`config.mk`:
```
export PLATFORM = asap7
export DESIGN_NAME = cnt3_sched
export DESIGN_NICKNAME = d
export VERILOG_FILES = /design/src/rtl/cnt3_sched.sv
export SDC_FILE = /design/constraint.sdc
export NUM_CORES = 1
export LEC_CHECK = 0
export BUFFER_PORTS_ARGS = -buffer_cell BUFx2_ASAP7_75t_R
export CAP_MARGIN = 20
export CORE_MARGIN = 2
export CORE_UTILIZATION = 59
export CORNER = BC
export DETAILED_ROUTE_END_ITERATION = 6
export GPL_ROUTABILITY_DRIVEN = 0
export HOLD_SLACK_MARGIN = 15.0
export PLACE_DENSITY = 0.84
export SYNTH_ARGS = -nofsm -noshare
export SYNTH_HDL_FRONTEND = slang
export SYNTH_SLANG_ARGS = --single-unit
```
`constraint.sdc`:
```
# times in ps, capacitances in fF
create_clock -name clk -period 530 [get_ports clk]
set_input_delay 106 -clock clk [delete_from_list [all_inputs] [get_ports clk]]
set_output_delay 106 -clock clk [all_outputs]
set_load 1 [all_outputs]
```
`src/rtl/cnt3_sched.sv`:
```
// Round-robin scheduler sharing one W-bit up/down counter between two requesters.
// Jobs run len+1 counter steps, flag terminal count, then pulse done and idle for GAP cycles.
module cnt3_sched #(
    parameter int W   = 3,
    parameter int GAP = 1
) (
    input  logic         clk,
    input  logic         res,
    input  logic [1:0]   req,
    input  logic [1:0]   up,
    input  logic [W-1:0] len0,
    input  logic [W-1:0] len1,
    output logic [1:0]   gnt,
    output logic         busy,
    output logic [W-1:0] cnt,
    output logic         tc,
    output logic [1:0]   done
);

    typedef enum logic [1:0] {S_IDLE, S_RUN, S_DONE, S_GAP} state_t;

    typedef struct packed {
        logic         own;
        logic         up;
        logic [W-1:0] len;
    } job_t;

    localparam logic [3:0] GAP_LAST = 4'((GAP > 0) ? GAP - 1 : 0);

    state_t       state, nxt;
    job_t         job;
    logic         rr;
    logic [W-1:0] k;
    logic [3:0]   gcnt;
    logic         win, grant, step, leave;

    // with both requesting, the round-robin pointer picks the winner
    assign win = (req[0] && req[1]) ? rr : req[1];

    always_ff @(posedge clk) begin
        if (res) state <= S_IDLE;
        else     state <= nxt;
    end

    always_comb begin
        nxt   = state;
        gnt   = 2'b00;
        busy  = 1'b0;
        tc    = 1'b0;
        done  = 2'b00;
        grant = 1'b0;
        step  = 1'b0;
        leave = 1'b0;
        case (state)
            S_IDLE: begin
                if (|req) begin
                    grant = 1'b1;
                    nxt   = S_RUN;
                end
            end
            S_RUN: begin
                gnt  = job.own ? 2'b10 : 2'b01;
                busy = 1'b1;
                tc   = (k == job.len);
                // a dropped request aborts the job even on its final step
                if (!req[job.own]) begin
                    leave = 1'b1;
                    nxt   = (GAP > 0) ? S_GAP : S_IDLE;
                end else if (tc) begin
                    leave = 1'b1;
                    nxt   = S_DONE;
                end else begin
                    step = 1'b1;
                end
            end
            S_DONE: begin
                busy = 1'b1;
                done = job.own ? 2'b10 : 2'b01;
                nxt  = (GAP > 0) ? S_GAP : S_IDLE;
            end
            S_GAP: begin
                busy = 1'b1;
                if (gcnt == GAP_LAST) nxt = S_IDLE;
            end
            default: nxt = S_IDLE;
        endcase
    end

    always_ff @(posedge clk) begin
        if (res) begin
            job  <= '0;
            rr   <= 1'b0;
            k    <= '0;
            gcnt <= '0;
            cnt  <= '0;
        end else begin
            if (grant) begin
                job.own <= win;
                job.up  <= up[win];
                job.len <= win ? len1 : len0;
                k       <= '0;
                cnt     <= up[win] ? '0 : '1;
            end
            if (step) begin
                k   <= k + 1'b1;
                cnt <= job.up ? cnt + 1'b1 : cnt - 1'b1;
            end
            if (leave) rr <= ~job.own;
            if (state == S_GAP) gcnt <= gcnt + 1'b1;
            else                gcnt <= '0;
        end
    end

endmodule

```
==> results of run 1 <==
[cell type report]
type	count	area, µm²
multi-input cells	82	9.10
well taps	36	1.05
clock buffers	3	0.219
flip-flops and latches	18	5.25
inverters	15	0.671
fillers	129	6.66
repair buffers	20	1.46
[power groups by stage]
stage | Clock [mW] | Sequential, mW | Combinational [mW]
after floorplan | 0 | 0.0679 | 0.0513
final | 0.0230 | 0.0681 | 0.0579
after global placement | 0 | 0.0699 | 0.0573
after detailed placement | 0 | 0.0702 | 0.0580
after global routing | 0.0246 | 0.0686 | 0.0606
after CTS | 0.0232 | 0.0681 | 0.0582
[how the worst max path moves through the flow]
stage,end,start,cells past startpoint
after floorplan,k[1]$_SDFFE_PP0P_,req[0],6
after global placement,k[1]$_SDFFE_PP0P_,req[0],6
after detailed placement,k[1]$_SDFFE_PP0P_,req[0],6
after CTS,tc,k[0]$_SDFFE_PP0P_,4
after global routing,tc,k[0]$_SDFFE_PP0P_,4
final,tc,k[0]$_SDFFE_PP0P_,4
[cells in the mapped netlist]
master | number | area share [%]
AND4x1 | 2 | 1.3
NOR2x1 | 8 | 4.5
XOR2x1 | 1 | 1.1
AOI21x1 | 4 | 3.0
AOI221x1 | 1 | 1.3
AO221x2 | 1 | 1.0
OR3x1 | 6 | 3.4
AND2x2 | 7 | 4.0
NOR3x1 | 1 | 1.0
BUFx3 | 1 | 0.57
AND3x1 | 10 | 5.7
AO21x1 | 6 | 3.4
XNOR2x2 | 4 | 4.1
OA211x2 | 7 | 5.3
BUFx2 | 1 | 0.47
OAI21x1 | 1 | 0.75
OR3x2 | 1 | 0.66
INVx1 | 14 | 4.0
NAND2x1 | 7 | 4.0
XOR2x2 | 4 | 4.1
OA22x2 | 1 | 0.94
DFFHQNx1 | 18 | 34
BUFx6f | 2 | 1.9
AOI211x1 | 5 | 5.7
INVx2 | 1 | 0.38
OR2x2 | 2 | 1.1
OA21x2 | 1 | 0.66
AND4x2 | 1 | 0.75
AO221x1 | 1 | 0.94
[metal layers]
metal / up-vias / GRT usage [%] / wire length [µm]
M5: 0 / 1.34 / 7
M6: 0 / 0 / 0
M7: - / 0 / 0
M3: 50 / 7.93 / 134
M4: 12 / 2.74 / 32
M2: 572 / 7.63 / 99
M1: 446 / - / -
[flip-flops by register name (all words and copies together) (netlist names)]
signal / cells
state: 2
rr: 1
cnt: 3
k: 3
job: 5
gcnt: 4
[critical path, stage by stage, from the launching register on]
cell	delay (ps)
DFFHQNx1	56
XOR2x1	28
OR3x2	30
NOR2x1	9
BUFx2	14
[through the flow]
step	cells	util (%)	hold WS (ps)	total power, mW	setup slack [ps]
2_1_floorplan	119	-	40.4	0.119	300
3_3_place_gp	171	71.8	42.1	0.127	282
3_5_place_dp	171	71.8	41.9	0.128	279
4_1_cts	174	72.7	42.4	0.149	253
5_1_grt	174	72.7	44.0	0.154	248
6_report	174	72.7	42.4	0.149	253
[cells by family after synthesis]
kind of cell | synth area share, %
AOI/OAI and AO/OA | 23.0
DFF | 33.9
and+or+nand+nor | 26.4
buffers and inverters | 7.26
xor gates and xnor gates | 9.43
==> results.md, run 1 <==
- The run finished with clean final reports.
- Per report_power, the combinational group accounts for 38.9% of the total.
- The fraction of layout instances using a drive strength above 1 is 38.4%.
- The clock edge transition at the registers on the reported setup and hold paths is 21 ps.
- The setup path with the least slack is of type register to output pin.
- For this design the total switching power over the nets is 49.3 µW.
- STA classifies the critical path endpoint as an output pin.
- The sequential cell area fraction in the yosys report is 33.9%.
- The worst path required time is 424 ps.
- In this run, distinct cell masters in the synthesized netlist total 29.
- The worst register-to-register path has a depth of 5.
- The total inserted antenna cells is 0.
- The actual transition at the worst max-transition pin is 51.8 ps.
- The clock reaches the later pin of the worst-skew pair after 33 ps.
- Counting the buffers created by CTS gives 3.
- The finished cells cover roughly 18 µm².
- The number of placement rows is 18.
- The number of pins with negative max-slew slack in the final report is 0.
- In this run the vertical extent of the chip is 9.12 µm.
- The sequential cell fraction of total power is 45.7%.
- The number of warnings issued by yosys is 1.
- The library cell used most frequently in the layout, excluding fill and tap cells, is BUFx2.
- The floorplan step defined a die boundary enclosing about 83 µm².
- The largest net degree at the start of global routing is 13.
- The clock tree skew after final layout is 2.79 ps.
- The maximum clock path buffer count is 2.
- The synthesized design contains 18 register bits.
- The hold path startpoint is job[2]$_SDFFE_PP0P_.
- The cell at the root of the clock tree is BUFx2.
- Summed over all cells, the static leakage comes to 10.3 nW.
- The reg2reg setup slack is 341 ps.
- The kind of path behind the tightest hold check is register to register.
- The total power density per cell area is approximately 8400 nW/µm².
- Setup repair after global routing left no endpoint under its margin.
- The DRC violation count after routing is 0.
- For hold timing, the worst endpoint is job[2]$_SDFFE_PP0P_.
- The post-route clock period utilization is 52.2%.
- For this run, the detailed router's first-pass iteration total came to 4.
- The shortest clock period the worst path allows after layout is 277 ps.
- The post-synthesis net count is 131.
- The worst setup path is launched from a register.
- The hold violation total from the final report is 0.
- The horizontal die dimension is between 9 and 10 µm.
- The area growth from synthesis to layout is 14.7%.
- The post-synth design cell area is 15.5 µm².
- The portion of total power attributed to the clock network is 15.4%.
- The net count of the finished layout is about 150.
- Along the worst hold path, the cell count comes to 1.
- The cell count after synthesis came out at 119.
- Gates resized during post-CTS repair numbered 0.
- The I/O pin count is 21.
- The startpoint identified for the worst register-to-register timing path is k[1]$_SDFFE_PP0P_.
- The worst flop-to-flop path endpoint is k[1]$_SDFFE_PP0P_.
- The placed standard-cell area is 17.5 µm².
- Dividing the detail-routed via count by the number of cells gives between 6 and 7.
- After floorplanning, the core was sized to cover 24.4 µm².
- Of all nets on the critical path, the largest fanout is 6.
- For this block, the routed nets add up to 274 µm of wire.
- The worst-case IR drop observed on VDD is about 3.6 mV.
- The remaining antenna violation count after routing is 0.
- A synthesized cell averages 0.130 µm².
- For the worst setup path, the data arrival time is 171 ps.
- The remaining max-slew budget at the tightest pin is 83.8%.
- The HPWL after detailed placement is 225 µm.
- The number of post-CTS setup repair buffers is 0.
- The number of global-route vias before repair is 1,004.
- Leaving out fill and tap cells, the most frequent cells in the layout are 23 x BUFx2, 18 x DFFHQNx1, 14 x INVx1.
- In the global route stage, overall resource usage came out at 4.02%.
- CTS built an H-tree with a depth of 1.
- The number of setup violations in the final report is 0.
- Timing would allow up to 3610 MHz.
- The number of buffers added on ports is 20.
- The wire length of the first global-routing pass is 451 µm.
- The total congestion overflow after global routing is 0.
- The first routing iteration left 10 violations.
- For this design, the CTS-stage hold fixing added 0 buffers.
- For this configuration, the core starts out at a cell density of a little under two thirds.
- The number of clock sinks is 18.
- Across the run, the number of max-cap violations was 0.
- The cell-internal power is 99.7 µW.
- After detailed routing, the average wire length per cell comes to 1.57 µm.
- Across all layers, the routed design uses 1,080 vias.
- Summed over all failing endpoints, the final setup total negative slack is 0 ps.
- The CTS tree is done.
- The switching share of power is 33.1%.
(Power assumes the default switching activity.)
==> inputs of run 2 (changes only) <==
--- a/config.mk
+++ b/config.mk
@@ -5,15 +5,16 @@
 export SDC_FILE = /design/constraint.sdc
 export NUM_CORES = 1
 export LEC_CHECK = 0
+export ABC_AREA = 1
 export BUFFER_PORTS_ARGS = -buffer_cell BUFx2_ASAP7_75t_R
 export CAP_MARGIN = 20
 export CORE_MARGIN = 2
-export CORE_UTILIZATION = 59
+export CORE_UTILIZATION = 51
 export CORNER = BC
 export DETAILED_ROUTE_END_ITERATION = 6
 export GPL_ROUTABILITY_DRIVEN = 0
 export HOLD_SLACK_MARGIN = 15.0
-export PLACE_DENSITY = 0.84
+export PLACE_DENSITY = 0.77
 export SYNTH_ARGS = -nofsm -noshare
 export SYNTH_HDL_FRONTEND = slang
 export SYNTH_SLANG_ARGS = --single-unit
==> constraint.sdc (replaced) <==
# times in ps, capacitances in fF
create_clock -name clk -period 230 [get_ports clk]
set_input_delay 46 -clock clk [delete_from_list [all_inputs] [get_ports clk]]
set_output_delay 46 -clock clk [all_outputs]
set_load 1 [all_outputs]
==> run 2 against run 1 <==
Against the previous run:
- critical endpoint unchanged
- sequential cell count stayed put
- largest power group unchanged
- count of clock-buffer cells in the layout increased by 1
- routed wire length increased by 15%
- first-iteration DRC count grew to 4.4 times the previous value
==> results.md, run 2 <==
- The run finished with clean final reports.
- The actual transition at the worst max-transition pin is between 60 and 70 ps.
- For the final database, setup skew stands at 2.83 ps.
- The effective utilization at floorplan is between 50% and 60%.
- Setup violations remaining at the end of the flow were counted as 0.
- In the routed design, unresolved DRC markers number 0.
- The nature of the critical path endpoint is an output pin.
- 21 I/O pins were placed.
- The capture endpoint of the worst hold path is job[2]$_SDFFE_PP0P_.
- The clock edge transition at the registers on the reported setup and hold paths is ~25 ps.
- The fraction of layout instances using a drive strength above 1 is 30.8%.
- Across the run, the number of max-cap violations was 0.
- The worst register-to-register path begins at state[1]$_SDFFE_PP0P_.
- Global routing consumed, over all layers together, 4.09% of the routing resources.
- In the post-synthesis netlist, the cell with the most instances is AOI21x1.
- After detailed routing, the average wire length per cell comes to 1.50 µm.
- The net count of the finished layout is 182.
- The worst hold slack across all endpoints is 25.2 ps.
- The number of global-route vias before repair is 1,209.
- The hold violation total from the final report is 0.
- 0 antenna diodes ended up in the layout.
- The post-route clock period utilization is ~93%.
- The count of TritonRoute iterations in the first routing pass is 3.
- IR analysis of the VDD net gives a maximum drop of 4.36 mV.
- The register with the most flip-flops in the layout has 5 of them.
- The detailed-route vias per instance is about 5.8.
- The sum of negative setup slack is 0 ps.
- The slowest stage of the critical path is the DFFHQNx1 cell.
- The number of buffers added by the clock tree synthesis step is 3.
- The horizontal die dimension is 10.0 µm.
- Leaving out fill and tap cells, the most frequent cell in the layout is BUFx2.
- Summing the sequential cell areas from Yosys gives 28.5% of the chip area.
- CTS built an H-tree with a depth of 1.
- Broken down by cell family, the worst path's largest delay share belongs to flip-flops.
- For this run, the number of Yosys warnings is 1.
- The worst register-to-register path has a setup slack of roughly 52 ps.
- The count of unique library cells instantiated by Yosys is 23.
- For the worst setup path, the data arrival time is approximately 170 ps.
- The number of pins with negative max-slew slack in the final report was 0.
- Of all nets on the critical path, the largest fanout is 4.
- By area the synthesized netlist is led by DFFHQNx1 29%, AOI21x1 13%, NOR2x1 7.6%.
- Clock tree synthesis selected as its root buffer the cell BUFx2.
- The post-synth design cell area is around 18 µm².
- For this run, the number of standard cells in the final layout without fillers is around 210.
- The number of flip-flops and latches in the synthesized netlist is 18.
- In this run, the number of DRC markers left after iteration 0 of detailed routing was 44.
- The first global-routing pass estimated 542 µm of wire.
- The remaining max-slew budget at the tightest pin is 79.0%.
- The hold path startpoint is len1[2].
- Ranked by instance count, the synthesized netlist is headed by 21 x AOI21x1, 18 x DFFHQNx1, 18 x INVx1.
- The initialized floorplan defines 21 standard-cell rows.
- Wires add up to between 300 and 400 µm.
- The later pin in the worst-skew pair is clocked with a latency of 34 ps.
- The shortest clock period the worst path allows after layout is 214 ps.
- The completed layout was analyzed and its total power is approximately 360 µW.
- For this run, the leading register cell type out of synthesis is DFFHQNx1.
- The largest registers in the layout are job: 5 flops, gcnt: 4 flops.
- The floorplan die area is 100 µm².
- Net switching is approximately two fifths of the power.
- The portion of total power attributed to the clock network is 18.7%.
- The longest clock path from root to sink contains 2 buffers.
- TritonCTS built the clock tree.
- The placeable core area is 33.7 µm².
- The number of gates resized after CTS was 0.
- The number of post-CTS setup repair buffers is 0.
- The post-synthesis net count is roughly 160.
- Power spread over the standard cell area amounts to 17,400 nW/µm².
- For this run, the slowest stage of the critical path takes slightly below 60 ps.
- Setup repair after global routing left no endpoint under its margin.
- The share of synthesized area in the top cell type comes to 28.5%.
- Entering global routing, the biggest net connects 14 pins.
- The top register by number of flip-flops is job.
- The path class of the tightest hold or removal check is input port to register.
- For the worst setup path, the data required time is 184 ps.
- The number of clock sinks is 18.
- The number of cells produced by synthesis is 150.
- The library cells used most frequently in the layout, excluding fill and tap cells, are 23 x BUFx2, 21 x AOI21x1, 18 x INVx1, 18 x DFFHQNx1, 16 x NOR2x1.
- The wire-length estimate of the detail-placed layout is 267 µm.
- For this run, the top clock speed supported by timing is 4660 MHz.
- The number of buffers added on ports is 20.
- The signal on the critical path passes through INVx1 -> NOR2x1 -> AND3x1 -> BUFx2.
- The worst register-to-register path ends at cnt[1]$_SDFFE_PP0P_.
- The internal power of the cells totals 224 µW.
- The share of flip-flops with an asynchronous set or reset after synthesis is 0%.
- The net switching power of the design is 140 µW.
- The number of cells on the worst hold path is 3.
- In this run the remaining antenna-violating nets after routing total 0.
- From synthesis to final layout, the design area changed by 13.7%.
- The total number of vias is 1,219.
- The post-synthesis area per instance is 0.123 µm².
- The worst setup path is of the register to output pin kind.
- Sequential cells account for 42.3% of the total power.
- Together, buffers and inverters on the worst path number 2.
- The static power due to leakage is around 12 nW.
- The startpoint type of the worst setup path is a register.
- The total overflow left after global routing is 0.
- The cell count after placement is 207.
- Cells fill 62.1% of the core in the end.
- The worst register-to-register path has a depth of 6.
- The biggest area contributor in the post-synthesis netlist is DFFHQNx1.
- The logic gate share of total power is 39.0%.
- The height of the chip is 10.0 µm.
- The number of buffers inserted by hold repair at cts is 0.
[run 2: worst register-to-register path: cells and delay by family (launching register included)]
kind	cells	stage delay [ps]
buf+inv	1	21
simple gates	1	21
flops	1	58
compound gates	4	69
[run 2: per-stage QoR]
step | setup slack, ps | area, µm²
floorplan | 66.2 | 18.4
global placement | 56.0 | 20.6
detailed placement | 52.6 | 20.6
CTS | 13.9 | 20.9
global route | 8.97 | 20.9
finish | 15.6 | 20.9
[run 2: area by class of cell]
| type | count | area (µm²) |
|---|---|---|
| clock buffer | 4 | 0.335 |
| fill | 194 | 12.8 |
| inverter | 23 | 1.15 |
| multi-input combinational | 104 | 11.5 |
| sequential | 18 | 5.25 |
| tap | 42 | 1.22 |
| timing repair buffer | 20 | 1.46 |
[run 2: worst max path at each step]
stage                             to  depth (start not counted)  slack [ps]                   from
5_1_grt                           tc                          4           9  state[1]$_SDFFE_PP0P_
6_report                          tc                          4          16  state[1]$_SDFFE_PP0P_
2_1_floorplan      k[0]$_SDFFE_PP0P_                          5          66      k[0]$_SDFFE_PP0P_
3_3_place_gp   state[0]$_SDFFE_PP0P_                          6          56  state[1]$_SDFFE_PP0P_
4_1_cts                           tc                          4          14  state[1]$_SDFFE_PP0P_
3_5_place_dp   state[0]$_SDFFE_PP0P_                          6          53  state[1]$_SDFFE_PP0P_
[run 2: cells by family after synthesis]
family	synth area share [%]
AND/OR/NAND/NOR	28.8
AO/OA/AOI/OAI	25.9
buffers and inverters	8.95
flip-flops	28.5
XOR/XNOR	7.84
[run 2: power groups by stage]
stage | clock [mW] | combinational [mW] | sequential, mW
after floorplan | 0 | 0.131 | 0.152
after global placement | 0 | 0.141 | 0.159
after detailed placement | 0 | 0.143 | 0.159
after CTS | 0.0680 | 0.143 | 0.154
after global routing | 0.0720 | 0.150 | 0.156
final | 0.0683 | 0.142 | 0.154
[run 2: per-layer routing]
layer	wire [µm]	vias up	global-route usage, %
M1	-	515	-
M2	123	651	8.50
M3	155	38	8.07
M4	19	15	1.59
M5	18	0	1.68
M6	0	0	0
M7	0	-	0
==> inputs of run 3 (changes only) <==
==> constraint.sdc (replaced) <==
# times in ps, capacitances in fF
create_clock -name clk -period 230 [get_ports clk]
set_input_delay 46 -clock clk [delete_from_list [all_inputs] [get_ports clk]]
set_output_delay 46 -clock clk [all_outputs]
set_load 5 [all_outputs]
==> run 3 against run 2 <==
Against the previous run:
- die area is the same
- first-iteration DRC count fell by 6.8%
- clock power is 0.9% lower
- setup slack worse by 5.7 ps
- fmax is 2.6% lower
- hold slack better by 0.92 ps
- combinational power up 8%
- non-clock buffer count stayed put
- core utilization did not move
- global-route usage down 0.13 points
- sequential cell count unchanged
- sequential power about the same
==> results.md, run 3 (synthesized netlist as in run 2, its figures left out) <==
- The CTS tree is done.
- The wire length of the first global-routing pass is 526 µm.
- The critical path goes through INVx1 -> NOR2x1 -> AND3x1 -> BUFx2.
- The actual transition at the worst max-transition pin is 68.5 ps.
- The routed length per placed instance is approximately 1.4 µm.
- The largest net degree at the start of global routing is 14.
- The number of pins with negative max-slew slack in the final report was 0.
- The count of TritonRoute iterations in the first routing pass is 2.
- The HPWL after detailed placement is approximately 250 µm.
- The area growth from synthesis to layout is 13.7%.
- The data arrival time of the critical path is 174 ps.
- The origin of the worst setup path is state[1]$_SDFFE_PP0P_.
- The flow ran to the end, and the final reports show no timing, DRC or antenna violations.
- During placement, the flow inserted port buffers numbering 20.
- The critical path's slowest cell is DFFHQNx1.
- The total power density per cell area is around 18,000 nW/µm².
- The clock edge transition at the registers on the reported setup and hold paths is ~24 ps.
- Setup repair after global routing left no endpoint under its margin.
- The number of resized instances in the post-cts repair step is 0.
- In this run the tightest slew margin relative to its limit is 78.6%.
- The I/O pin count is 21.
- The cell at the root of the clock tree is BUFx2.
- The maximum clock path buffer count is 2.
- The height of the chip is 10.0 µm.
- The total number of vias is 1,209.
- The number of placement rows is 21.
- The floorplan step set the die width to ~10 µm.
- The library cell used most frequently in the layout, excluding fill and tap cells, is BUFx2.
- The kind of path behind the tightest hold check is input port to register.
- The number of global-route vias before repair was approximately 1,200.
- The clock reaches the later pin of the worst-skew pair after 34 ps.
- The hold violation total from the final report is 0.
- For this run, design rule violations remaining after detail routing come to 0.
- The startpoint type of the worst setup path is a register.
- The startpoint of the lowest-slack register-to-register path is state[1]$_SDFFE_PP0P_.
- In the final layout, the registers with the most flip-flops are job: 5 flops, gcnt: 4 flops.
- The static power due to leakage is between 10 and 15 nW.
- The worst-case vdd ir drop is 4.38 mV.
- The register with the most flip-flops in the layout has 5 of them.
- The top cell types in the final layout, fill and taps aside, are 23 x BUFx2, 21 x AOI21x1, 18 x INVx1, 18 x DFFHQNx1, 16 x NOR2x1.
- After global routing the overflow that remains totals 0.
- The register with the most flip-flops in the final layout is job.
- Counting every sink on the clock net gives 18.
- The post-place setup slack is between 50 and 60 ps.
- For this block, the routed nets add up to between 200 and 300 µm of wire.
- The repair_antennas step left the layout with diodes totalling 0.
- The startpoint identified for the worst hold timing path is len1[2].
- In this run, post-CTS hold repair placed 0 buffers.
- The count of buffer and inverter cells on the critical path is 2.
- Across the run, the number of max-cap violations was 0.
- The clock tree skew after final layout is around 2.2 ps.
- The fraction of layout instances using a drive strength above 1 is 30.8%.
- The highest cell delay on the worst timing path is 58 ps.
- The die covers 100 µm².
- The H-tree level count is 1.
- The detail route stage leaves a number of antenna-violating nets equal to 0.
- The utilization of the core after routing is 62.1%.
- The core region is 33.7 µm².
- The overall fraction of global-route tracks in use is under 10%.
- Once routing completed, OpenROAD measured the worst setup slack at about 9.8 ps.
- The effective utilization at floorplan is a little over half.
- The worst setup path category is register to output pin.
- The number of post-CTS setup repair buffers is 0.
- The family of cells with the greatest summed delay on the critical path is flip-flops.
- Adding up every negative setup slack in the final design gives 0 ps.
- Along the worst path, the maximum fanout reaches 4.
- The detailed-route vias per instance is 5.73.
- The number of buffers added by the clock tree synthesis step is 3.
- The worst path required time is roughly 180 ps.
- Setup violations remaining at the end of the flow were counted as 0.
- For this block, the initial DRC count from the detailed router was 41.
- In the final design database the tool counted 182 nets.
- The nature of the critical path endpoint is an output pin.
- After layout, the minimum clock period comes to 220 ps.
- The post-route clock period utilization is about 96%.
- The fmax is between 4000 and 5000 MHz.
-- run 3: cell counts in the layout (fill, tap and decap cells not counted) --
Identical to the previous run, type by type.
-- run 3: final timing paths --
| check | to | slack (ps) | cells past startpoint |
|---|---|---|---|
| setup / recovery | tc | 10 | 4 |
| hold / removal | job[2]$_SDFFE_PP0P_ | 26 | 3 |
| setup reg to reg | cnt[1]$_SDFFE_PP0P_ | 54 | 6 |
| hold reg to reg | gcnt[0]$_SDFF_PP0_ | 45 | 1 |
-- run 3: per-stage QoR --
| stage | area [µm²] | hold WS, ps | instances | total power [mW] |
|---|---|---|---|---|
| global route | 20.9 | 25.6 | 211 | 0.388 |
| finish | 20.9 | 26.1 | 211 | 0.375 |
| CTS | 20.9 | 25.3 | 211 | 0.378 |
| floorplan | 18.4 | 42.8 | 150 | 0.294 |
| global placement | 20.6 | 44.2 | 207 | 0.311 |
| detailed placement | 20.6 | 44.6 | 207 | 0.313 |
-- run 3: report_power, final --
part / switching [mW] / leakage, nW / internal (mW)
clock network: 0.0395 / 0.217 / 0.0282
logic: 0.0918 / 8.98 / 0.0612
registers: 0.0187 / 2.93 / 0.135
total: 0.150 / 12.1 / 0.225
-- run 3: final cells by class --
type / count / area, µm²
clock buffers: 4 / 0.335
repair buffers: 20 / 1.46
flip-flops and latches: 18 / 5.25
multi-input cells: 104 / 11.5
inverters: 23 / 1.15
fillers: 196 / 12.8
well taps: 42 / 1.22
-- run 3: worst reg2reg max path, delay by kind of cell, from the launching register on --
kind | cells | stage delay, ps
DFF | 1 | 58
and+or+nand+nor | 1 | 21
buffers and inverters | 1 | 21
AOI/OAI and AO/OA | 4 | 68
-- run 3: per-layer routing --
layer  vias up  wire (µm)  track usage [%]
M1         515          -                -
M2         640        117             8.26
M3          40        141             7.49
M4          14         23             1.79
M5           0         16             1.76
M6           0          0                0
M7           -          0                0
